The PDK used here is ASAP7 with modified .lib files: the timing, capacitance and power values were changed, while the .lef, .gds and wire RC files are unchanged. All results below are for the modified .lib, and differ from what the original PDK gives.

===== src/rtl/ext_pipe.sv =====
// Registered multi-mode immediate extender (zero/sign/LUI/branch-offset) behind a
// two-entry valid/ready skid buffer. Define EXT_OP_ERR_EN to flag reserved ext_op codes.
module ext_pipe #(
   parameter int IMM_W  = 16,
   parameter int DATA_W = 32
) (
   input  logic              clk,
   input  logic              reset,
   input  logic              flush,
   input  logic              in_valid,
   output logic              in_ready,
   input  logic [IMM_W-1:0]  imm,
   input  logic [2:0]        ext_op,
   output logic              out_valid,
   input  logic              out_ready,
   output logic [DATA_W-1:0] ext_out,
   output logic              op_err
);

   localparam int PAD = DATA_W - IMM_W;

   typedef enum logic [1:0] {
      EMPTY = 2'd0,
      ONE   = 2'd1,
      TWO   = 2'd2
   } state_t;

   state_t            state;
   state_t            state_nxt;
   logic [DATA_W-1:0] head;
   logic [DATA_W-1:0] skid;
   logic [DATA_W-1:0] ext_val;
   logic [DATA_W-1:0] zero_ext;
   logic [DATA_W-1:0] sign_ext;
   logic [DATA_W-1:0] lui_ext;
   logic [DATA_W-1:0] boff_ext;
   logic              accept;
   logic              deliver;
   logic              load_head;
   logic              load_skid;
   logic              head_from_skid;

   assign zero_ext = {{PAD{1'b0}}, imm};
   assign sign_ext = {{PAD{imm[IMM_W-1]}}, imm};
   assign lui_ext  = {imm, {PAD{1'b0}}};
   assign boff_ext = {sign_ext[DATA_W-3:0], 2'b00};

   // Entries are stored already extended so the output path is a plain register.
   always_comb begin
      ext_val = zero_ext;
      case (ext_op)
         3'd0: ext_val = zero_ext;
         3'd1: ext_val = sign_ext;
         3'd2: ext_val = lui_ext;
         3'd3: ext_val = boff_ext;
`ifdef EXT_OP_ERR_EN
         default: ext_val = '0;
`else
         default: ext_val = zero_ext;
`endif
      endcase
   end

   assign in_ready  = (state != TWO);
   assign out_valid = (state != EMPTY);
   assign ext_out   = head;
   assign accept    = in_valid && in_ready;
   assign deliver   = out_valid && out_ready;

   // Flush overrides every handshake of the cycle.
   always_comb begin
      state_nxt      = state;
      load_head      = 1'b0;
      load_skid      = 1'b0;
      head_from_skid = 1'b0;
      if (flush) begin
         state_nxt = EMPTY;
      end else begin
         case (state)
            EMPTY: begin
               if (accept) begin
                  load_head = 1'b1;
                  state_nxt = ONE;
               end
            end
            ONE: begin
               if (accept && deliver) begin
                  load_head = 1'b1;
               end else if (accept) begin
                  load_skid = 1'b1;
                  state_nxt = TWO;
               end else if (deliver) begin
                  state_nxt = EMPTY;
               end
            end
            TWO: begin
               if (deliver) begin
                  head_from_skid = 1'b1;
                  state_nxt      = ONE;
               end
            end
            default: state_nxt = EMPTY;
         endcase
      end
   end

   always_ff @(posedge clk or negedge reset) begin
      if (!reset) begin
         state <= EMPTY;
         head  <= '0;
         skid  <= '0;
      end else begin
         state <= state_nxt;
         if (load_head) begin
            head <= ext_val;
         end else if (head_from_skid) begin
            head <= skid;
         end
         if (load_skid) begin
            skid <= ext_val;
         end
      end
   end

`ifdef EXT_OP_ERR_EN
   // Sticky until reset; flush deliberately leaves it alone.
   always_ff @(posedge clk or negedge reset) begin
      if (!reset) begin
         op_err <= 1'b0;
      end else if (!flush && accept && ext_op[2]) begin
         op_err <= 1'b1;
      end
   end
`else
   assign op_err = 1'b0;
`endif

endmodule


===== config.mk =====
export PLATFORM = asap7
export DESIGN_NAME = ext_pipe
export DESIGN_NICKNAME = d
export VERILOG_FILES = /design/src/rtl/ext_pipe.sv
export SDC_FILE = /design/constraint.sdc
export NUM_CORES = 1
export LEC_CHECK = 0
export ABC_AREA = 1
export ABC_CLOCK_PERIOD_IN_PS = 360
export BUFFER_PORTS_ARGS = -buffer_cell BUFx4_ASAP7_75t_R
export CAP_MARGIN = 15
export CORE_UTILIZATION = 53
export CORNER = TC
export CTS_CLUSTER_DIAMETER = 10
export DETAILED_ROUTE_END_ITERATION = 6
export PLACE_DENSITY = 0.78
export SLEW_MARGIN = 5
export SYNTH_ARGS = -nofsm -noshare
export SYNTH_HDL_FRONTEND = slang
export SYNTH_SLANG_ARGS = --single-unit
export TC_NLDM_LIB_FILES = /design/modified/asap7sc7p5t_AO_RVT_TT_nldm_211120.lib /design/modified/asap7sc7p5t_INVBUF_RVT_TT_nldm_220122.lib /design/modified/asap7sc7p5t_OA_RVT_TT_nldm_211120.lib /design/modified/asap7sc7p5t_SIMPLE_RVT_TT_nldm_211120.lib /design/modified/asap7sc7p5t_SEQ_RVT_TT_nldm_220123.lib

===== constraint.sdc =====
# times in ps, capacitances in fF
create_clock -name clk -period 360 [get_ports clk]
set_input_delay 18 -clock clk [delete_from_list [all_inputs] [get_ports clk]]
set_output_delay 18 -clock clk [all_outputs]
set_load 10 [all_outputs]

===== asap7_excerpts/config.mk =====
# From asap7/config.mk (excerpt)
# A value set with ?= is a default, which the design's own settings replace.
export DONT_USE_CELLS          = *x1p*_ASAP7* *xp*_ASAP7*
export DONT_USE_CELLS          += SDF* ICG*
export PLACE_DENSITY ?= 0.60
export MIN_ROUTING_LAYER       ?= M2
export MIN_CLK_ROUTING_LAYER   ?= M4
export MAX_ROUTING_LAYER       ?= M7

===== asap7_excerpts/tech.lef =====
# From asap7/lef/asap7_tech_1x_201209.lef (excerpt)
LAYER M1
  TYPE ROUTING ;
  DIRECTION VERTICAL ;
  PITCH 0.036 ;
  WIDTH 0.018 ;
END M1
LAYER M2
  TYPE ROUTING ;
  DIRECTION HORIZONTAL ;
  WIDTH 0.018 ;
  PITCH 0.045 0.036 ;
END M2
LAYER M3
  TYPE ROUTING ;
  DIRECTION VERTICAL ;
  PITCH 0.036 ;
  WIDTH 0.018 ;
END M3
LAYER M4
  TYPE ROUTING ;
  DIRECTION HORIZONTAL ;
  PITCH 0.048 ;
  WIDTH 0.024 ;
END M4
LAYER M5
  TYPE ROUTING ;
  DIRECTION VERTICAL ;
  PITCH 0.048 ;
  WIDTH 0.024 ;
END M5
LAYER M6
  TYPE ROUTING ;
  DIRECTION HORIZONTAL ;
  PITCH 0.064 ;
  WIDTH 0.032 ;
END M6
LAYER M7
  TYPE ROUTING ;
  DIRECTION VERTICAL ;
  PITCH 0.064 ;
  WIDTH 0.032 ;
  TYPE ROUTING ;
  DIRECTION VERTICAL ;
END M7
# From asap7/lef/asap7sc7p5t_28_R_1x_220121a.lef (excerpt)
SITE asap7sc7p5t
  CLASS CORE ;
  SIZE 0.054 BY 0.270 ;
END asap7sc7p5t

===== asap7_excerpts/setRC.tcl =====
# From asap7/setRC.tcl (excerpt)
# Resistance in kohm and capacitance in fF, per um of wire. Final timing uses extracted values instead.
set_layer_rc -layer M2 -resistance 4.62311E-02 -capacitance 1.84542E-01
set_layer_rc -layer M3 -resistance 3.63251E-02 -capacitance 1.53955E-01
set_layer_rc -layer M4 -resistance 2.03083E-02 -capacitance 1.89434E-01
set_layer_rc -layer M5 -resistance 1.93005E-02 -capacitance 1.71593E-01
set_layer_rc -layer M6 -resistance 1.18619E-02 -capacitance 1.76146E-01
set_layer_rc -layer M7 -resistance 1.25311E-02 -capacitance 1.47030E-01
set_wire_rc -signal -resistance 3.23151E-02 -capacitance 1.73323E-01
set_wire_rc -clock -resistance 5.13971E-02 -capacitance 1.44549E-01

===== asap7_excerpts/modified/cells.lib =====
/* modified .lib (not the original values) */
/* An excerpt, not the whole library; the values are the modified ones that the flow read. Cells:
   for some kinds of gate, the type with the most total area after synthesis of run 1. Some cells of
   the worst setup path after synthesis of run 1 are included. Delay tables are given for some arcs
   of that path, cut to the rows and columns near its slews and loads. Of an arc's conditions, only
   those that set its delay on the path are kept. Further tables are examples, with their first few
   index points only. All files have the units and conditions of the first. Other cells, attributes
   and tables are omitted. */
/* /design/modified/asap7sc7p5t_AO_RVT_TT_nldm_211120.lib (modified) */
library (asap7sc7p5t_AO_RVT_TT_nldm_211120) {
  delay_model : table_lookup;
  capacitive_load_unit (1,ff);
  leakage_power_unit : "1pW";
  time_unit : "1ps";
  voltage_unit : "1V";
  input_threshold_pct_fall : 50;
  input_threshold_pct_rise : 50;
  nom_voltage : 0.7;
  output_threshold_pct_fall : 50;
  output_threshold_pct_rise : 50;
  slew_lower_threshold_pct_fall : 10;
  slew_lower_threshold_pct_rise : 10;
  slew_upper_threshold_pct_fall : 90;
  slew_upper_threshold_pct_rise : 90;
  lu_table_template (delay_template_7x7_x1) {
    variable_1 : input_net_transition;
    variable_2 : total_output_net_capacitance;
  }
  cell (AO21x1_ASAP7_75t_R) {
    area : 0.08748;
    leakage_power () {
      value : 64.3065;
    }
    pin (Y) {
      direction : output;
      function : "(A1 * A2) + (B)";
      timing () {
        related_pin : "A1";
        timing_sense : positive_unate;
        timing_type : combinational;
        cell_rise (delay_template_7x7_x1) {
          index_1 ("5, 10");
          index_2 ("0.72, 1.44, 2.88");
          values ( \
            "23.8965, 28.5867, 37.1094", \
            "25.4843, 30.1723, 38.6872" \
          );
        }
      }
    }
    pin (A1) {
      direction : input;
      capacitance : 0.422579;
    }
    pin (A2) {
      direction : input;
      capacitance : 0.433215;
    }
    pin (B) {
      direction : input;
      capacitance : 0.43376;
    }
  }
}
/* /design/modified/asap7sc7p5t_INVBUF_RVT_TT_nldm_220122.lib (modified) */
library (asap7sc7p5t_INVBUF_RVT_TT_nldm_211120) {
  lu_table_template (delay_template_7x7_x1) {
    variable_1 : input_net_transition;
    variable_2 : total_output_net_capacitance;
  }
  power_lut_template (power_template_7x7_x1) {
    variable_1 : input_transition_time;
    variable_2 : total_output_net_capacitance;
  }
  cell (BUFx2_ASAP7_75t_R) {
    area : 0.0729;
    leakage_power () {
      value : 88.6769;
    }
    pin (Y) {
      direction : output;
      function : "A";
    }
    pin (A) {
      direction : input;
      capacitance : 0.507565;
    }
  }
  cell (BUFx6f_ASAP7_75t_R) {
    area : 0.1458;
    pin (Y) {
      direction : output;
      function : "A";
      timing () {
        related_pin : "A";
        timing_sense : positive_unate;
        timing_type : combinational;
        cell_fall (delay_template_7x7_x1) {
          index_1 ("20, 40, 80");
          index_2 ("5.76, 11.52, 23.04");
          values ( \
            "27.7051, 32.1511, 40.0636", \
            "34.9307, 39.5312, 47.5086", \
            "44.9737, 49.7661, 57.9502" \
          );
        }
      }
    }
    pin (A) {
      direction : input;
      capacitance : 1.14273;
    }
  }
  cell (INVx1_ASAP7_75t_R) {
    area : 0.04374;
    leakage_power () {
      value : 29.6721;
    }
    pin (Y) {
      direction : output;
      function : "!A";
      internal_power () {
        related_pin : "A";
        rise_power (power_template_7x7_x1) {
          index_1 ("5, 10");
          index_2 ("0.72, 1.44");
          values ( \
            "0.133734, 0.137233", \
            "0.127861, 0.131162" \
          );
        }
      }
    }
    pin (A) {
      direction : input;
      capacitance : 0.607529;
    }
  }
  cell (INVx2_ASAP7_75t_R) {
    area : 0.05832;
    pin (Y) {
      direction : output;
      function : "!A";
      timing () {
        related_pin : "A";
        timing_sense : negative_unate;
        timing_type : combinational;
        cell_rise (delay_template_7x7_x1) {
          index_1 ("40, 80");
          index_2 ("2.88, 5.76");
          values ( \
            "27.7152, 38.3795", \
            "37.5948, 52.5784" \
          );
        }
      }
    }
    pin (A) {
      direction : input;
      capacitance : 1.16895;
    }
  }
}
/* /design/modified/asap7sc7p5t_OA_RVT_TT_nldm_211120.lib (modified) */
library (asap7sc7p5t_OA_RVT_TT_nldm_211120) {
  lu_table_template (delay_template_7x7_x1) {
    variable_1 : input_net_transition;
    variable_2 : total_output_net_capacitance;
  }
  power_lut_template (power_template_7x7_x1) {
    variable_1 : input_transition_time;
    variable_2 : total_output_net_capacitance;
  }
  cell (OAI21x1_ASAP7_75t_R) {
    area : 0.11664;
    leakage_power () {
      value : 91.0553;
    }
    pin (Y) {
      direction : output;
      function : "(!A1 * !A2) + (!B)";
      internal_power () {
        related_pin : "B";
        when : "(!A1 * A2)";
        rise_power (power_template_7x7_x1) {
          index_1 ("5, 10");
          index_2 ("0.72, 1.44");
          values ( \
            "0.486223, 0.491445", \
            "0.47206, 0.481518" \
          );
        }
      }
    }
    pin (A1) {
      direction : input;
      capacitance : 1.13465;
    }
    pin (A2) {
      direction : input;
      capacitance : 0.971547;
    }
    pin (B) {
      direction : input;
      capacitance : 1.2757;
    }
  }
  cell (OAI22x1_ASAP7_75t_R) {
    area : 0.1458;
    pin (Y) {
      direction : output;
      function : "(!A1 * !A2) + (!B1 * !B2)";
      timing () {
        related_pin : "B2";
        timing_sense : negative_unate;
        timing_type : combinational;
        when : "(A1 * A2 * !B1)";
        cell_rise (delay_template_7x7_x1) {
          index_1 ("20, 40");
          index_2 ("0.72, 1.44");
          values ( \
            "14.3737, 16.8425", \
            "18.7076, 21.8742" \
          );
        }
      }
    }
    pin (A1) {
      direction : input;
      capacitance : 1.09168;
    }
    pin (A2) {
      direction : input;
      capacitance : 1.23236;
    }
    pin (B1) {
      direction : input;
      capacitance : 0.998323;
    }
    pin (B2) {
      direction : input;
      capacitance : 1.14423;
    }
  }
}
/* /design/modified/asap7sc7p5t_SIMPLE_RVT_TT_nldm_211120.lib (modified) */
library (asap7sc7p5t_SIMPLE_RVT_TT_nldm_211120) {
  lu_table_template (delay_template_7x7_x1) {
    variable_1 : input_net_transition;
    variable_2 : total_output_net_capacitance;
  }
  cell (AND2x4_ASAP7_75t_R) {
    area : 0.1458;
    pin (Y) {
      direction : output;
      function : "(A * B)";
      timing () {
        related_pin : "A";
        timing_sense : positive_unate;
        timing_type : combinational;
        cell_fall (delay_template_7x7_x1) {
          index_1 ("20, 40");
          index_2 ("2.88, 5.76, 11.52");
          values ( \
            "31.1842, 35.0972, 41.7182", \
            "39.6215, 43.5315, 50.2727" \
          );
        }
      }
    }
    pin (A) {
      direction : input;
      capacitance : 0.828484;
    }
    pin (B) {
      direction : input;
      capacitance : 0.798998;
    }
  }
  cell (AND3x1_ASAP7_75t_R) {
    area : 0.08748;
    leakage_power () {
      value : 41.3116;
    }
    pin (Y) {
      direction : output;
      function : "(A * B * C)";
    }
    pin (A) {
      direction : input;
      capacitance : 0.477702;
    }
    pin (B) {
      direction : input;
      capacitance : 0.447942;
    }
    pin (C) {
      direction : input;
      capacitance : 0.447355;
    }
  }
  cell (NAND2x2_ASAP7_75t_R) {
    area : 0.1458;
    leakage_power () {
      value : 96.7096;
    }
    pin (Y) {
      direction : output;
      function : "(!A) + (!B)";
      timing () {
        related_pin : "A";
        timing_sense : negative_unate;
        timing_type : combinational;
        cell_fall (delay_template_7x7_x1) {
          index_1 ("20, 40, 80");
          index_2 ("5.76, 11.52, 23.04");
          values ( \
            "28.2191, 41.5971, 68.2307", \
            "34.5575, 49.2955, 76.1367", \
            "43.5631, 61.2826, 91.2329" \
          );
        }
      }
    }
    pin (A) {
      direction : input;
      capacitance : 1.80673;
    }
    pin (B) {
      direction : input;
      capacitance : 1.91715;
    }
  }
  cell (NOR2x1_ASAP7_75t_R) {
    area : 0.08748;
    leakage_power () {
      value : 40.2108;
    }
    pin (Y) {
      direction : output;
      function : "(!A * !B)";
    }
    pin (A) {
      direction : input;
      capacitance : 0.971319;
    }
    pin (B) {
      direction : input;
      capacitance : 0.986665;
    }
  }
  cell (NOR2x2_ASAP7_75t_R) {
    area : 0.1458;
    pin (Y) {
      direction : output;
      function : "(!A * !B)";
      timing () {
        related_pin : "B";
        timing_sense : negative_unate;
        timing_type : combinational;
        cell_fall (delay_template_7x7_x1) {
          index_1 ("40, 80");
          index_2 ("2.88, 5.76");
          values ( \
            "26.4536, 35.2994", \
            "35.0334, 47.2803" \
          );
        }
      }
    }
    pin (A) {
      direction : input;
      capacitance : 1.87287;
    }
    pin (B) {
      direction : input;
      capacitance : 1.98931;
    }
  }
  cell (TIEHIx1_ASAP7_75t_R) {
    area : 0.04374;
    leakage_power () {
      value : 0.333197;
    }
    pin (H) {
      direction : output;
      function : "1";
    }
  }
}
/* /design/modified/asap7sc7p5t_SEQ_RVT_TT_nldm_220123.lib (modified) */
library (asap7sc7p5t_SEQ_RVT_TT_nldm_220123) {
  lu_table_template (delay_template_7x7) {
    variable_1 : input_net_transition;
    variable_2 : total_output_net_capacitance;
  }
  power_lut_template (passive_power_template_7x1) {
    variable_1 : input_transition_time;
  }
  cell (DFFASRHQNx1_ASAP7_75t_R) {
    area : 0.37908;
    leakage_power () {
      value : 170.247;
    }
    pin (QN) {
      direction : output;
      function : "IQN";
      timing () {
        related_pin : "CLK";
        timing_sense : non_unate;
        timing_type : rising_edge;
        cell_fall (delay_template_7x7) {
          index_1 ("5, 10, 20");
          index_2 ("2.88, 5.76");
          values ( \
            "97.4633, 116.936", \
            "99.9708, 119.443", \
            "104.844, 124.32" \
          );
        }
      }
    }
    pin (CLK) {
      direction : input;
      capacitance : 0.407351;
      internal_power () {
        when : "(!D * !RESETN * !SETN * !QN)";
        rise_power (passive_power_template_7x1) {
          index_1 ("5, 10");
          values ( \
            "0.307066, 0.303724" \
          );
        }
      }
    }
    pin (D) {
      direction : input;
      capacitance : 0.494278;
    }
    pin (RESETN) {
      direction : input;
      capacitance : 0.651015;
    }
    pin (SETN) {
      direction : input;
      capacitance : 0.949916;
    }
    ff (IQN,IQNN) {
      clear : "!SETN";
      clocked_on : "CLK";
      next_state : "!D";
      preset : "!RESETN";
    }
  }
}

Results with the modified .lib:
# After elaboration in Yosys (flattened, before gate mapping)

Index checks and enable logic that the tools add are counted.

Equal/unequal tests: 10
Mux-type cells: 20
Reductions and logical operators: 7

Operators by type and width:

| operator             | count |
|---|---|
| $pmux W32 S3         | 1 |
| $mux W32             | 2 |
| $mux W2              | 6 |
| $mux W1              | 9 |
| $ne A3 B3 Y1 const B | 3 |
| $eq A3 B2 Y1 const B | 2 |
| $pmux W2 S3          | 1 |
| $ne A4 B4 Y1 const B | 1 |
| $reduce_and A4 Y1    | 1 |
| $reduce_bool A2 Y1   | 2 |
| $eq A3 B1 Y1 const B | 1 |
| $logic_and A1 B1 Y1  | 3 |
| $eq A2 B1 Y1 const B | 1 |
| $eq A2 B2 Y1 const B | 1 |
| $logic_not A2 Y1     | 1 |
| $ne A2 B2 Y1 const B | 1 |
| $pmux W1 S2          | 1 |

Register bits: 66
Input bits: 24
Output and inout port bits: 35
Word-level logic and storage cells: 40

# Depth between registers and ports, before layout

Gate-level depths: netlist of run 1.

Depth in word-level cells: 7
Mapped depth: 8

# Worst setup path before layout of run 1

No wires, ideal clock.

Path type: register to register
From: register state[0]
To: register head[11], in the netlist ext_out[11]
Library setup time: 40.5 ps
Arrival time: 343.4 ps
Data required time: 319.5 ps
Setup slack: -23.9 ps
Stages on the path, launching flop included: 8
Buffers on the path: 1
Period minus slack after synthesis: 383.9 ps
Cell sequence: DFFASRHQNx1 > INVx2 > NOR2x2 > AND2x4 > INVx4 > NAND2x2 > BUFx6f > OAI22x1

Cells in the longest elaborated chain, start to end: 7

Ends and longest elaborated chain:

| element                                                   | RTL line | source |
|---|---|---|
| from (decl)                                               | 28       | `state_t state;` |
| from (signal assigned)                                    | 113      | `state <= state_nxt;` |
| $ne A2 B2 Y1 / $reduce_bool A2 Y1 (equally long branches) | 64, 65   |  |
| $logic_and A1 B1 Y1 (on tied branches)                    | 67, 68   |  |
| $logic_and A1 B1 Y1                                       | 87       | `if (accept && deliver) begin` |
| $mux W1                                                   | 87       |  |
| $pmux W1 S2                                               | 79       | `case (state)` |
| $mux W1                                                   | 76       | `if (flush) begin` |
| $mux W32 / $reduce_bool A2 Y1 (equally long branches)     | n/a      |  |
| to (signal assigned)                                      | 115      | `head <= ext_val;` |
| to (signal assigned)                                      | 117      | `head <= skid;` |
| to (decl)                                                 | 30       | `logic [DATA_W-1:0] head;` |

Parallel ways exist; a longest one is shown, timed or not.
A chain may end at the register's enable or synchronous reset.

# Worst setup path after layout of run 1

From: register state[1]
To: register head[12], in the netlist ext_out[12]

Same word-level chain as after synthesis.

# Cells and area after synthesis of run 1, for the excerpt's cell types

Instances and area:

| library cell                  | count | total area (µm²) |
|---|---|---|
| DFFASRHQNx1                   | 66    | 25.019 |
| OAI21x1                       | 102   | 11.897 |
| OAI22x1                       | 43    | 6.269 |
| INVx1                         | 132   | 5.774 |
| NOR2x1                        | 20    | 1.750 |
| AND3x1                        | 18    | 1.575 |
| BUFx2                         | 18    | 1.312 |
| BUFx6f                        | 7     | 1.021 |
| NAND2x2                       | 3     | 0.437 |
| NOR2x2                        | 3     | 0.437 |
| AO21x1                        | 3     | 0.262 |
| AND2x4                        | 1     | 0.146 |
| INVx2                         | 2     | 0.117 |
| TIEHIx1                       | 1     | 0.044 |
| types not in the excerpt (12) | 32    | 3.339 |
| total                         | 451   | 59.399 |

# Slew, load and delay along the worst setup path after synthesis of run 1

No wires, ideal clock.

Path type: register to register
Launch clock arrival: 0.0 ps

Arcs:

| library cell | pins      | transitions  | input slew (ps) | output load (fF) | arc delay (ps) | arrival at the output (ps) |
|---|---|---|---|---|---|---|
| DFFASRHQNx1  | CLK to QN | rise to fall | 0.0             | 4.28             | 104.4          | 104.4 |
| INVx2        | A to Y    | fall to rise | 68.2            | 4.35             | 41.7           | 146.1 |
| NOR2x2       | B to Y    | rise to fall | 48.6            | 5.27             | 36.2           | 182.4 |
| AND2x4       | A to Y    | fall to fall | 39.3            | 6.68             | 44.3           | 226.7 |
| INVx4        | A to Y    | fall to rise | 20.9            | 5.66             | 20.8           | 247.5 |
| NAND2x2      | A to Y    | rise to fall | 24.1            | 9.04             | 37.3           | 284.8 |
| BUFx6f       | A to Y    | fall to fall | 62.5            | 10.68            | 44.6           | 329.4 |
| OAI22x1      | B2 to Y   | fall to rise | 21.8            | 0.49             | 14.0           | 343.4 |

Arrival time: 343.4 ps
Data required time: 319.5 ps
Setup slack: -23.9 ps

Results with the modified .lib:
==> results of run 1 <==
## worst register-to-register path: cells and delay by family (launching register included)
| kind | cells | stage delay [ps] |
|---|---|---|
| buffers and inverters | 2 | 88 |
| flip-flops | 1 | 107 |
| AO/OA/AOI/OAI | 2 | 44 |
| AND/OR/NAND/NOR | 2 | 80 |
## layout make-up
cell class,instances,area (um^2),area share (%)
multi-input cells,219,25.62,34.92
flip-flops and latches,66,25.02,34.10
repair buffers,107,10.12,13.79
inverters,136,6.080,8.287
tie cells,67,2.931,3.994
well taps,76,2.216,3.021
clock buffers,13,1.254,1.709
clock inverters,2,0.1312,0.1789
## power by group through the flow
stage                     clock network, uW  registers (uW)  logic, uW
after floorplan                           0             358        344
after global placement                    0             363        423
after detailed placement                  0             364        428
after CTS                               121             356        433
after global routing                    131             359        451
final                                   120             355        433
## flip-flops by register name, summed over array words and instances, names as in the netlist
| name | count |
|---|---|
| ext_out | 32 |
| skid | 32 |
| state | 2 |
## metal layers
metal,GRT usage (%),wire length [um]
M2,22.69,430
M3,19.28,612
M4,1.997,111
M5,3.588,42
M6,0,0
M7,0,0
## cell usage after synthesis (all sizes together)
cell	count	area share [%]
INV	136	10
OAI21	102	20
DFFASRHQN	66	42
OAI22	43	11
BUF	28	4.4
NOR2	23	3.7
AND3	18	2.7
OA21	15	2.6
AND2	4	0.69
NAND2	4	0.88
AO21	3	0.44
AOI21	2	0.39
NAND3	2	0.54
OA22	2	0.49
OA211	1	0.20
TIEHI	1	0.074
TIELO	1	0.074
## cell usage in the layout (no fill, tap or decap), drive strengths merged
cell type and instances:
AND2 4, DFFASRHQN 66, AOI21 2, TIELO 1, TIEHI 66, OAI21 102
BUF 120, OA22 2, NAND3 2, AND3 18, INV 138, OA211 1
NOR2 23, OAI22 43, AO21 3, NAND2 4, OA21 15
## stage by stage
step | power, uW | TNS [ps] | instance area, um^2 | std cells | hold slack, ps
floorplan | 702.1 | -195.4 | 62.26 | 516 | -12.69
finish | 908.4 | 0 | 73.37 | 686 | 6.028
global placement | 785.6 | -88.58 | 69.58 | 640 | 45.29
CTS | 909.8 | 0 | 72.61 | 676 | 0.1769
detailed placement | 791.7 | -180.4 | 69.58 | 640 | 45.06
global route | 941.7 | 0 | 73.37 | 686 | 0.4908
## how the worst max path moves through the flow
stage / start / endpoint / slack, ps / cells after the start
2_1_floorplan: state[0]$_DFFE_PN0P_ / ext_out[11]$_DFFE_PN0P_ / -21 / 7
3_3_place_gp: state[1]$_DFFE_PN0P_ / ext_out[11]$_DFFE_PN0P_ / -11 / 6
3_5_place_dp: state[1]$_DFFE_PN0P_ / ext_out[12]$_DFFE_PN0P_ / -20 / 6
4_1_cts: state[1]$_DFFE_PN0P_ / ext_out[15]$_DFFE_PN0P_ / 10 / 6
5_1_grt: state[1]$_DFFE_PN0P_ / in_ready / 4 / 5
6_report: state[1]$_DFFE_PN0P_ / ext_out[12]$_DFFE_PN0P_ / 16 / 6
## cell families after synthesis
family                 after synthesis  synth area share, %
AO/OA/AOI/OAI                      168                34.68
buffers and inverters              164                14.60
flip-flops                          66                42.12
other                                2               0.1473
AND/OR/NAND/NOR                     51                8.444
## repair_timing
action,4_1_cts,5_1_grt
pin swaps,0,0
hold buffers,20,10
setup buffers,1,0
endpoints found under the setup margin,45,4
hold endpoints to repair,89,24
==> flow_results.xml, run 1 <==
<?xml version="1.0" encoding="UTF-8"?>
<metrics>
  <group name="run_status">
    <metric name="status" unit="">complete, no violations</metric>
  </group>
  <group name="drt">
    <metric name="drt_pass1_iterations" unit="">3</metric>
    <metric name="antenna_nets_post_route" unit="">0</metric>
    <metric name="drt-total-wl" unit="um">1196</metric>
    <metric name="dr_vias_cell" unit="">6.434</metric>
    <metric name="first_iter_violations" unit="">92</metric>
    <metric name="route.detailed.wl_per_inst" unit="um">1.743</metric>
    <metric name="num_vias" unit="">4414</metric>
    <metric name="drc" unit="">0</metric>
  </group>
  <group name="logic_synthesis">
    <metric name="post_synth_num_cell_types" unit="">26</metric>
    <metric name="postSynthAreaPerCell" unit="um^2">0.1317</metric>
    <metric name="warning_count_from_the_yosys_run" unit="">1</metric>
    <metric name="syn-instance-count" unit="">451</metric>
    <metric name="cell_area_after_technology_mapping" unit="um^2">59.40</metric>
    <metric name="synth.ff_latch_count" unit="">66</metric>
    <metric name="synth.yosys.seq_area_share" unit="%">42.12</metric>
  </group>
  <group name="timing">
    <metric name="drv_slew" unit="">0</metric>
    <metric name="fin_worst_skew" unit="ps">5.499</metric>
    <metric name="fmax" unit="MHz">2903</metric>
    <metric name="setup_repair_after_global_routing_missed_its_margin" unit="">false</metric>
    <metric name="hold_viol" unit="">0</metric>
    <metric name="timing.max_slew.rel_slack" unit="%">47.22</metric>
    <metric name="final.setup.worst_slack" unit="ps">15.54</metric>
    <metric name="tmin_final" unit="ps">344.5</metric>
    <metric name="setup_viol" unit="">0</metric>
    <metric name="worst-slew-pin-transition" unit="ps">168.9</metric>
    <metric name="final_period_util" unit="%">95.68</metric>
  </group>
  <group name="die">
    <metric name="num_rows" unit="">38</metric>
    <metric name="floorplan.initialDensity" unit="%">54.98</metric>
    <metric name="die_x" unit="um">12.59</metric>
    <metric name="dieArea" unit="um^2">158.4</metric>
    <metric name="floorplan.io_pins" unit="">59</metric>
    <metric name="die_h" unit="um">12.59</metric>
    <metric name="core-area" unit="um^2">108.0</metric>
  </group>
  <group name="critical_path">
    <metric name="regToRegEndpoint" unit="">ext_out[12]$_DFFE_PN0P_</metric>
    <metric name="timing.critical_path.buf_inv" unit="">2</metric>
    <metric name="path_cells" unit="">BUFx3 &gt; AND2x2 &gt; OAI21x1 &gt; BUFx4f &gt; NOR2x1 &gt; OAI22x1</metric>
    <metric name="ff2ff_setup_slack" unit="ps">16</metric>
    <metric name="setup.worst_path.end_class" unit="">flop</metric>
    <metric name="crit_arrival" unit="ps">392</metric>
    <metric name="crit-reg2reg-launch" unit="">state[1]$_DFFE_PN0P_</metric>
    <metric name="cp_slowest_cell" unit="">DFFASRHQNx1</metric>
    <metric name="cpPeakStageDelay" unit="ps">107</metric>
    <metric name="crit_type" unit="">reg -&gt; reg</metric>
    <metric name="worstSetupStartpointType" unit="">flop</metric>
    <metric name="reg2regPathDepth" unit="">6</metric>
    <metric name="timing.critical_path.fanout_max" unit="">20</metric>
    <metric name="critical_path.top_delay_family" unit="">flip-flops</metric>
    <metric name="worst-endpoint-required" unit="ps">408</metric>
  </group>
  <group name="clock_network">
    <metric name="clk_pin_slew" unit="ps">35</metric>
    <metric name="insertion_delay" unit="ps">74</metric>
    <metric name="cts_buffers" unit="">9</metric>
    <metric name="cts-htree-levels" unit="">3</metric>
    <metric name="cts_sinks" unit="">66</metric>
    <metric name="max_buffers_root_to_sink" unit="">2</metric>
    <metric name="clock_root_buffer" unit="">BUFx2</metric>
    <metric name="tritoncts" unit="">built</metric>
  </group>
  <group name="grt">
    <metric name="grt.total_usage" unit="%">9.693</metric>
    <metric name="global_route_wire_length_before_repair" unit="um">2017</metric>
    <metric name="grt_overflow" unit="">0</metric>
    <metric name="first_global_vias" unit="">4096</metric>
    <metric name="grt_start_max_net_pins" unit="">67</metric>
  </group>
  <group name="final_layout">
    <metric name="postLayoutCoreUtil" unit="%">67.91</metric>
    <metric name="n_diodes" unit="">0</metric>
    <metric name="num-nets-final" unit="">630</metric>
    <metric name="area_growth" unit="%">23.51</metric>
    <metric name="nFillCells" unit="">592</metric>
    <metric name="drive_above_1_share" unit="%">25.41</metric>
  </group>
  <group name="power_and_ir_drop">
    <metric name="share_seq_of_total_power" unit="%">39.1</metric>
    <metric name="total_switching_power" unit="uW">383.0</metric>
    <metric name="static-leakage-power" unit="uW">0.03116</metric>
    <metric name="power_switching_share" unit="%">42.16</metric>
    <metric name="power-per-cell-area" unit="mW/mm^2">12380</metric>
    <metric name="combinationalPowerShare" unit="%">47.6</metric>
    <metric name="ir_worst_vdd" unit="mV">5.601</metric>
    <metric name="clock_power_share" unit="%">13.3</metric>
    <metric name="power.internal" unit="uW">525.5</metric>
  </group>
  <group name="worst_hold_path">
    <metric name="worstHoldStart" unit="">imm[5]</metric>
    <metric name="min_path_cells" unit="">5</metric>
    <metric name="hold_end" unit="">ext_out[21]$_DFFE_PN0P_</metric>
    <metric name="min-delay-path-class" unit="">in -&gt; reg</metric>
  </group>
  <group name="placed_design">
    <metric name="dpl.hpwl" unit="um">850.7</metric>
    <metric name="io_buffer_count" unit="">57</metric>
    <metric name="final_weighted_congestion_in_routability_driven_placement" unit="">0.5545</metric>
    <metric name="place_worst_setup_slack" unit="ps">-19.53</metric>
  </group>
  <group name="run">
    <metric name="timing.max_cap.violations" unit="">0</metric>
  </group>
</metrics>
(Power assumes the default switching activity.)
==> inputs of run 2 (changes only) <==
==> constraint.sdc (replaced) <==
# times in ps, capacitances in fF
create_clock -name clk -period 360 [get_ports clk]
set_input_delay 54 -clock clk [delete_from_list [all_inputs] [get_ports clk]]
set_output_delay 54 -clock clk [all_outputs]
set_load 10 [all_outputs]
Results with the modified .lib:
==> flow_results.xml, run 2 (synthesis results as in run 1) <==
<?xml version="1.0" encoding="UTF-8"?>
<metrics>
  <group name="run_status">
    <metric name="status" unit="">finished, violations left</metric>
    <metric name="violations_in_the_final_reports" unit="">setup timing</metric>
  </group>
  <group name="timing">
    <metric name="final_period_util" unit="%">100.1</metric>
    <metric name="worst-slew-pin-transition" unit="ps">186.3</metric>
    <metric name="tmin_final" unit="ps">360.5</metric>
    <metric name="fin_worst_skew" unit="ps">7.396</metric>
    <metric name="setup_repair_after_global_routing_missed_its_margin" unit="">true</metric>
    <metric name="timing.max_slew.rel_slack" unit="%">41.77</metric>
    <metric name="hold_slack" unit="ps">5.215</metric>
    <metric name="drv_slew" unit="">0</metric>
    <metric name="setup_viol" unit="">1</metric>
    <metric name="hold_viol" unit="">0</metric>
    <metric name="final.setup.worst_slack" unit="ps">-0.4601</metric>
    <metric name="fmax" unit="MHz">2774</metric>
  </group>
  <group name="placed_design">
    <metric name="dpl.hpwl" unit="um">853.8</metric>
    <metric name="placed_area" unit="um^2">69.63</metric>
    <metric name="io_buffer_count" unit="">57</metric>
    <metric name="placed_cells" unit="">642</metric>
    <metric name="final_weighted_congestion_in_routability_driven_placement" unit="">0.5476</metric>
  </group>
  <group name="critical_path">
    <metric name="timing.critical_path.buf_inv" unit="">4</metric>
    <metric name="critical_path.top_delay_family" unit="">buffers and inverters</metric>
    <metric name="setup.worst_path.end_class" unit="">flop</metric>
    <metric name="path_cells" unit="">BUFx3 &gt; BUFx3 &gt; NOR2x1 &gt; OAI21x1 &gt; BUFx10 &gt; OAI21x1 &gt; OAI22x1 &gt; INVx1</metric>
    <metric name="worstSetupStartpointType" unit="">flop</metric>
    <metric name="timing.critical_path.fanout_max" unit="">28</metric>
    <metric name="ff2ff_setup_slack" unit="ps">-0.5</metric>
    <metric name="cp_slowest_cell" unit="">DFFASRHQNx1</metric>
    <metric name="crit_arrival" unit="ps">410</metric>
    <metric name="worst-endpoint-required" unit="ps">409</metric>
    <metric name="cpPeakStageDelay" unit="ps">103</metric>
    <metric name="crit_type" unit="">reg -&gt; reg</metric>
  </group>
  <group name="power_and_ir_drop">
    <metric name="static-leakage-power" unit="uW">0.03064</metric>
    <metric name="ir_worst_vdd" unit="mV">5.978</metric>
    <metric name="power-per-cell-area" unit="mW/mm^2">12560</metric>
  </group>
  <group name="die">
    <metric name="dieArea" unit="um^2">158.4</metric>
    <metric name="floorplan.initialDensity" unit="%">54.98</metric>
    <metric name="num_rows" unit="">38</metric>
    <metric name="die_x" unit="um">12.59</metric>
    <metric name="die_h" unit="um">12.59</metric>
    <metric name="floorplan.io_pins" unit="">59</metric>
    <metric name="core-area" unit="um^2">108.0</metric>
  </group>
  <group name="drt">
    <metric name="drt-total-wl" unit="um">1187</metric>
    <metric name="dr_vias_cell" unit="">6.477</metric>
    <metric name="m3RoutedLength" unit="um">614</metric>
    <metric name="m4RoutedLength" unit="um">112</metric>
    <metric name="route.detailed.wl_per_inst" unit="um">1.785</metric>
    <metric name="antenna_nets_post_route" unit="">0</metric>
    <metric name="drc" unit="">0</metric>
    <metric name="route.layer.m2.wl" unit="um">422</metric>
    <metric name="drt_pass1_iterations" unit="">3</metric>
    <metric name="num_vias" unit="">4307</metric>
    <metric name="first_iter_violations" unit="">152</metric>
  </group>
  <group name="final_layout">
    <metric name="layout.cells.non_filler" unit="">665</metric>
    <metric name="finish.instance_area" unit="um^2">72.01</metric>
    <metric name="postLayoutCoreUtil" unit="%">66.65</metric>
    <metric name="n_diodes" unit="">0</metric>
    <metric name="area_growth" unit="%">21.23</metric>
    <metric name="layout_common_cells" unit="">INVx1, OAI21x1, DFFASRHQNx1, TIEHIx1, BUFx4</metric>
    <metric name="drive_above_1_share" unit="%">23.09</metric>
    <metric name="num-nets-final" unit="">608</metric>
    <metric name="layout.cells.most_common" unit="">INVx1</metric>
  </group>
  <group name="grt">
    <metric name="groute.layer.m2.usage" unit="%">21.77</metric>
    <metric name="grt_util_m3" unit="%">19.28</metric>
    <metric name="first_global_vias" unit="">4084</metric>
    <metric name="grt_overflow" unit="">0</metric>
    <metric name="global_route_wire_length_before_repair" unit="um">1975</metric>
    <metric name="grt_start_max_net_pins" unit="">67</metric>
    <metric name="globalRoutem4Util" unit="%">2.145</metric>
    <metric name="grt.total_usage" unit="%">9.486</metric>
    <metric name="grt_busiest_layer" unit="">M2</metric>
  </group>
  <group name="clock_network">
    <metric name="clk_pin_slew" unit="ps">37</metric>
    <metric name="tritoncts" unit="">built</metric>
    <metric name="clock_root_buffer" unit="">BUFx2</metric>
    <metric name="cts_buffers" unit="">9</metric>
    <metric name="cts_sinks" unit="">66</metric>
    <metric name="insertion_delay" unit="ps">75</metric>
    <metric name="cts-htree-levels" unit="">3</metric>
    <metric name="max_buffers_root_to_sink" unit="">2</metric>
  </group>
  <group name="run">
    <metric name="timing.max_cap.violations" unit="">0</metric>
  </group>
  <group name="worst_hold_path">
    <metric name="min-delay-path-class" unit="">in -&gt; async</metric>
  </group>
</metrics>
[run 2: changes by cell type in the layout (fill, tap and decap cells not counted), sizes merged]
cell | previous run | this run
BUF | 120 | 99
[run 2: final cells by class]
class / count / area [um^2]
Fill cell: 567 / 36.03
Multi-Input combinational cell: 219 / 25.69
Sequential cell: 66 / 25.02
Timing Repair Buffer: 85 / 8.704
Inverter: 136 / 6.094
Tie cell: 67 / 2.931
Tap cell: 76 / 2.216
Clock buffer: 14 / 1.225
Clock inverter: 2 / 0.1312
[run 2: through the flow]
stage	setup slack (ps)	power [uW]	TNS (ps)
2_1_floorplan	-20.74	702.1	-195.4
3_3_place_gp	-10.71	785.6	-82.23
3_5_place_dp	-20.31	791.4	-263.8
4_1_cts	0.01346	905.4	0
5_1_grt	-8.071	936.4	-29.81
6_report	-0.4601	904.7	-0.4601
[run 2: worst paths after layout]
check	startpoint	end	cells after the start
min in group clk	imm[0]	skid[16]$_DFFE_PN0P_	4
min	reset	skid[23]$_DFFE_PN0P_	2
max in group asynchronous	reset	skid[18]$_DFFE_PN0P_	2
max	state[0]$_DFFE_PN0P_	ext_out[20]$_DFFE_PN0P_	8
max reg2reg	state[0]$_DFFE_PN0P_	ext_out[20]$_DFFE_PN0P_	8
min reg2reg	ext_out[0]$_DFFE_PN0P_	ext_out[0]$_DFFE_PN0P_	1
[run 2: where the power goes]
| part | switching [uW] | internal, uW | total (uW) |
|---|---|---|---|
| Clock | 69.3 | 47.7 | 117 |
| Sequential | 40.5 | 315 | 355 |
| Combinational | 273 | 159 | 432 |
| Total | 383 | 522 | 905 |
[run 2: metal layers]
| layer | share of wire, % | up-vias |
|---|---|---|
| M7 | 0 | - |
| M6 | 0 | 0 |
| M5 | 3.1 | 0 |
| M4 | 9.4 | 46 |
| M3 | 52 | 272 |
| M2 | 36 | 2366 |
| M1 | - | 1623 |
[run 2: timing repair]
action / CTS / global route
pin swaps: 1 / 2
setup buffers: 4 / 1
endpoints found under the setup margin: 57 / 33
gates resized for setup: 2 / 16
endpoints found under the hold margin: 56 / 1
hold buffers: 1 / 1
==> inputs of run 3 (changes only) <==
--- a/config.mk
+++ b/config.mk
@@ -6,14 +6,14 @@
 export NUM_CORES = 1
 export LEC_CHECK = 0
 export ABC_AREA = 1
-export ABC_CLOCK_PERIOD_IN_PS = 360
+export ABC_CLOCK_PERIOD_IN_PS = 390
 export BUFFER_PORTS_ARGS = -buffer_cell BUFx4_ASAP7_75t_R
 export CAP_MARGIN = 15
-export CORE_UTILIZATION = 53
+export CORE_UTILIZATION = 59
 export CORNER = TC
 export CTS_CLUSTER_DIAMETER = 10
 export DETAILED_ROUTE_END_ITERATION = 6
-export PLACE_DENSITY = 0.78
+export PLACE_DENSITY = 0.82
 export SLEW_MARGIN = 5
 export SYNTH_ARGS = -nofsm -noshare
 export SYNTH_HDL_FRONTEND = slang
==> constraint.sdc (replaced) <==
# times in ps, capacitances in fF
create_clock -name clk -period 390 [get_ports clk]
set_input_delay 78 -clock clk [delete_from_list [all_inputs] [get_ports clk]]
set_output_delay 78 -clock clk [all_outputs]
set_load 10 [all_outputs]
Results with the modified .lib:
==> flow_results.xml, run 3 (synthesis results as in run 1) <==
<?xml version="1.0" encoding="UTF-8"?>
<metrics>
  <group name="final_layout">
    <metric name="layout_common_cells" unit="">INVx1, OAI21x1, DFFASRHQNx1, TIEHIx1, BUFx4</metric>
    <metric name="layout.cells.most_common" unit="">INVx1</metric>
    <metric name="postLayoutCoreUtil" unit="%">73.24</metric>
    <metric name="n_diodes" unit="">0</metric>
    <metric name="area_growth" unit="%">19.73</metric>
    <metric name="drive_above_1_share" unit="%">21.99</metric>
    <metric name="num-nets-final" unit="">601</metric>
    <metric name="nFillCells" unit="">488</metric>
  </group>
  <group name="timing">
    <metric name="fin_setup_tns" unit="ps">0</metric>
    <metric name="fin_worst_skew" unit="ps">7.369</metric>
    <metric name="drv_slew" unit="">0</metric>
    <metric name="setup_repair_after_global_routing_missed_its_margin" unit="">true</metric>
    <metric name="hold_viol" unit="">0</metric>
    <metric name="fmax" unit="MHz">2627</metric>
    <metric name="final.setup.worst_slack" unit="ps">9.406</metric>
    <metric name="timing.max_slew.rel_slack" unit="%">45.05</metric>
    <metric name="tmin_final" unit="ps">380.6</metric>
    <metric name="worst-slew-pin-transition" unit="ps">175.8</metric>
    <metric name="setup_viol" unit="">0</metric>
    <metric name="final_period_util" unit="%">97.59</metric>
  </group>
  <group name="placed_design">
    <metric name="io_buffer_count" unit="">57</metric>
    <metric name="place_worst_setup_slack" unit="ps">5.805</metric>
    <metric name="final_weighted_congestion_in_routability_driven_placement" unit="">0.5411</metric>
    <metric name="dpl.hpwl" unit="um">843.9</metric>
  </group>
  <group name="grt">
    <metric name="grt.total_usage" unit="%">10.25</metric>
    <metric name="grt_start_max_net_pins" unit="">67</metric>
    <metric name="global_route_wire_length_before_repair" unit="um">1944</metric>
    <metric name="first_global_vias" unit="">4061</metric>
    <metric name="grt_overflow" unit="">0</metric>
  </group>
  <group name="drt">
    <metric name="first_iter_violations" unit="">58</metric>
    <metric name="drt-total-wl" unit="um">1168</metric>
    <metric name="m4RoutedLength" unit="um">138</metric>
    <metric name="dr_vias_cell" unit="">6.439</metric>
    <metric name="num_vias" unit="">4211</metric>
    <metric name="route.detailed.wl_per_inst" unit="um">1.786</metric>
    <metric name="antenna_nets_post_route" unit="">0</metric>
    <metric name="drt_pass1_iterations" unit="">3</metric>
    <metric name="drc" unit="">0</metric>
    <metric name="m3RoutedLength" unit="um">606</metric>
    <metric name="route.layer.m2.wl" unit="um">390</metric>
  </group>
  <group name="run">
    <metric name="timing.max_cap.violations" unit="">0</metric>
  </group>
  <group name="critical_path">
    <metric name="timing.critical_path.fanout_max" unit="">4</metric>
    <metric name="launching_instance_or_port_of_the_critical_path" unit="">state[1]$_DFFE_PN0P_</metric>
    <metric name="ff2ff_setup_slack" unit="ps">14</metric>
    <metric name="critical_path.top_delay_family" unit="">flip-flops</metric>
    <metric name="crit_arrival" unit="ps">303</metric>
    <metric name="critical_path.endpoint" unit="">in_ready</metric>
    <metric name="regToRegEndpoint" unit="">ext_out[12]$_DFFE_PN0P_</metric>
    <metric name="crit_type" unit="">reg -&gt; out</metric>
    <metric name="worst-endpoint-required" unit="ps">312</metric>
    <metric name="critical_path_cell_count" unit="">4</metric>
    <metric name="worstSetupStartpointType" unit="">flop</metric>
    <metric name="cpPeakStageDelay" unit="ps">118</metric>
    <metric name="cp_slowest_cell" unit="">DFFASRHQNx1</metric>
    <metric name="path_cells" unit="">BUFx3 &gt; NOR2x1 &gt; INVx1 &gt; BUFx6f</metric>
    <metric name="crit-reg2reg-launch" unit="">state[1]$_DFFE_PN0P_</metric>
    <metric name="timing.critical_path.buf_inv" unit="">3</metric>
    <metric name="reg2regPathDepth" unit="">6</metric>
    <metric name="setup.worst_path.end_class" unit="">output pin</metric>
  </group>
  <group name="clock_network">
    <metric name="cts-htree-levels" unit="">3</metric>
    <metric name="clk_pin_slew" unit="ps">39</metric>
    <metric name="insertion_delay" unit="ps">76</metric>
    <metric name="cts_sinks" unit="">66</metric>
    <metric name="cts_buffers" unit="">9</metric>
    <metric name="tritoncts" unit="">built</metric>
    <metric name="max_buffers_root_to_sink" unit="">2</metric>
    <metric name="clock_root_buffer" unit="">BUFx2</metric>
  </group>
  <group name="power_and_ir_drop">
    <metric name="static-leakage-power" unit="uW">0.02973</metric>
    <metric name="power-per-cell-area" unit="mW/mm^2">11830</metric>
    <metric name="ir_worst_vdd" unit="mV">4.011</metric>
  </group>
  <group name="die">
    <metric name="floorplan.initialDensity" unit="%">61.17</metric>
    <metric name="dieArea" unit="um^2">144.8</metric>
    <metric name="core-area" unit="um^2">97.10</metric>
    <metric name="floorplan.io_pins" unit="">59</metric>
    <metric name="num_rows" unit="">36</metric>
    <metric name="die_x" unit="um">12.03</metric>
    <metric name="die_h" unit="um">12.03</metric>
  </group>
  <group name="worst_hold_path">
    <metric name="min-delay-path-class" unit="">in -&gt; async</metric>
  </group>
  <group name="run_status">
    <metric name="status" unit="">complete, no violations</metric>
  </group>
</metrics>
[run 3: where the power goes]
group | switching, uW | leakage, uW | internal, uW
logic | 251 | 0.0221 | 144
clock network | 68.2 | 0.00108 | 49.3
registers | 37.8 | 0.00655 | 290
total | 357 | 0.0297 | 484
[run 3: how the worst min path moves through the flow]
stage | to | depth (start not counted) | slack, ps | from
6_report | state[0]$_DFFE_PN0P_ | 1 | 11 | reset
3_5_place_dp | ext_out[0]$_DFFE_PN0P_ | 1 | 76 | ext_out[0]$_DFFE_PN0P_
5_1_grt | state[0]$_DFFE_PN0P_ | 1 | 9 | reset
4_1_cts | skid[21]$_DFFE_PN0P_ | 1 | 14 | reset
3_3_place_gp | ext_out[1]$_DFFE_PN0P_ | 1 | 76 | ext_out[1]$_DFFE_PN0P_
2_1_floorplan | ext_out[0]$_DFFE_PN0P_ | 0 | 47 | reset
[run 3: through the flow]
stage	area (um^2)	instances	power [uW]	hold slack, ps
after detailed placement	69.24	635	730.0	76.49
after global placement	69.24	635	724.6	75.82
after global routing	71.12	654	868.7	8.548
after floorplan	62.24	516	648.2	47.31
final	71.12	654	841.1	10.59
after CTS	70.99	654	843.0	13.69
[run 3: worst reg2reg max path, delay by kind of cell (launching register included)]
kind	cells	stage delay, ps
and+or+nand+nor	3	136
AOI/OAI and AO/OA	2	36
buffers and inverters	1	57
DFF	1	118
[run 3: layout make-up]
type | instances | area (um^2) | share of cell area (%)
Multi-Input combinational cell | 219 | 25.62 | 36.02
Sequential cell | 66 | 25.02 | 35.18
Timing Repair Buffer | 78 | 7.888 | 11.09
Inverter | 136 | 6.080 | 8.549
Tie cell | 67 | 2.931 | 4.121
Tap cell | 72 | 2.100 | 2.952
Clock buffer | 12 | 1.225 | 1.722
Clock inverter | 4 | 0.2624 | 0.3690
[run 3: timing repair]
item                       CTS  global route
setup buffers                3             0
hold buffers                 0             0
gates resized for setup      0             6
pin swaps                    0             1
setup endpoints to repair   14             4
cloned                       0             0
[run 3: routing by layer]
layer | track usage [%] | part of all wire [%] | vias up
M7 | 0 | 0 | -
M1 | - | - | 1609
M2 | 22.79 | 33 | 2273
M5 | 3.227 | 2.8 | 0
M6 | 0 | 0 | 0
M4 | 2.471 | 12 | 43
M3 | 21.52 | 52 | 286
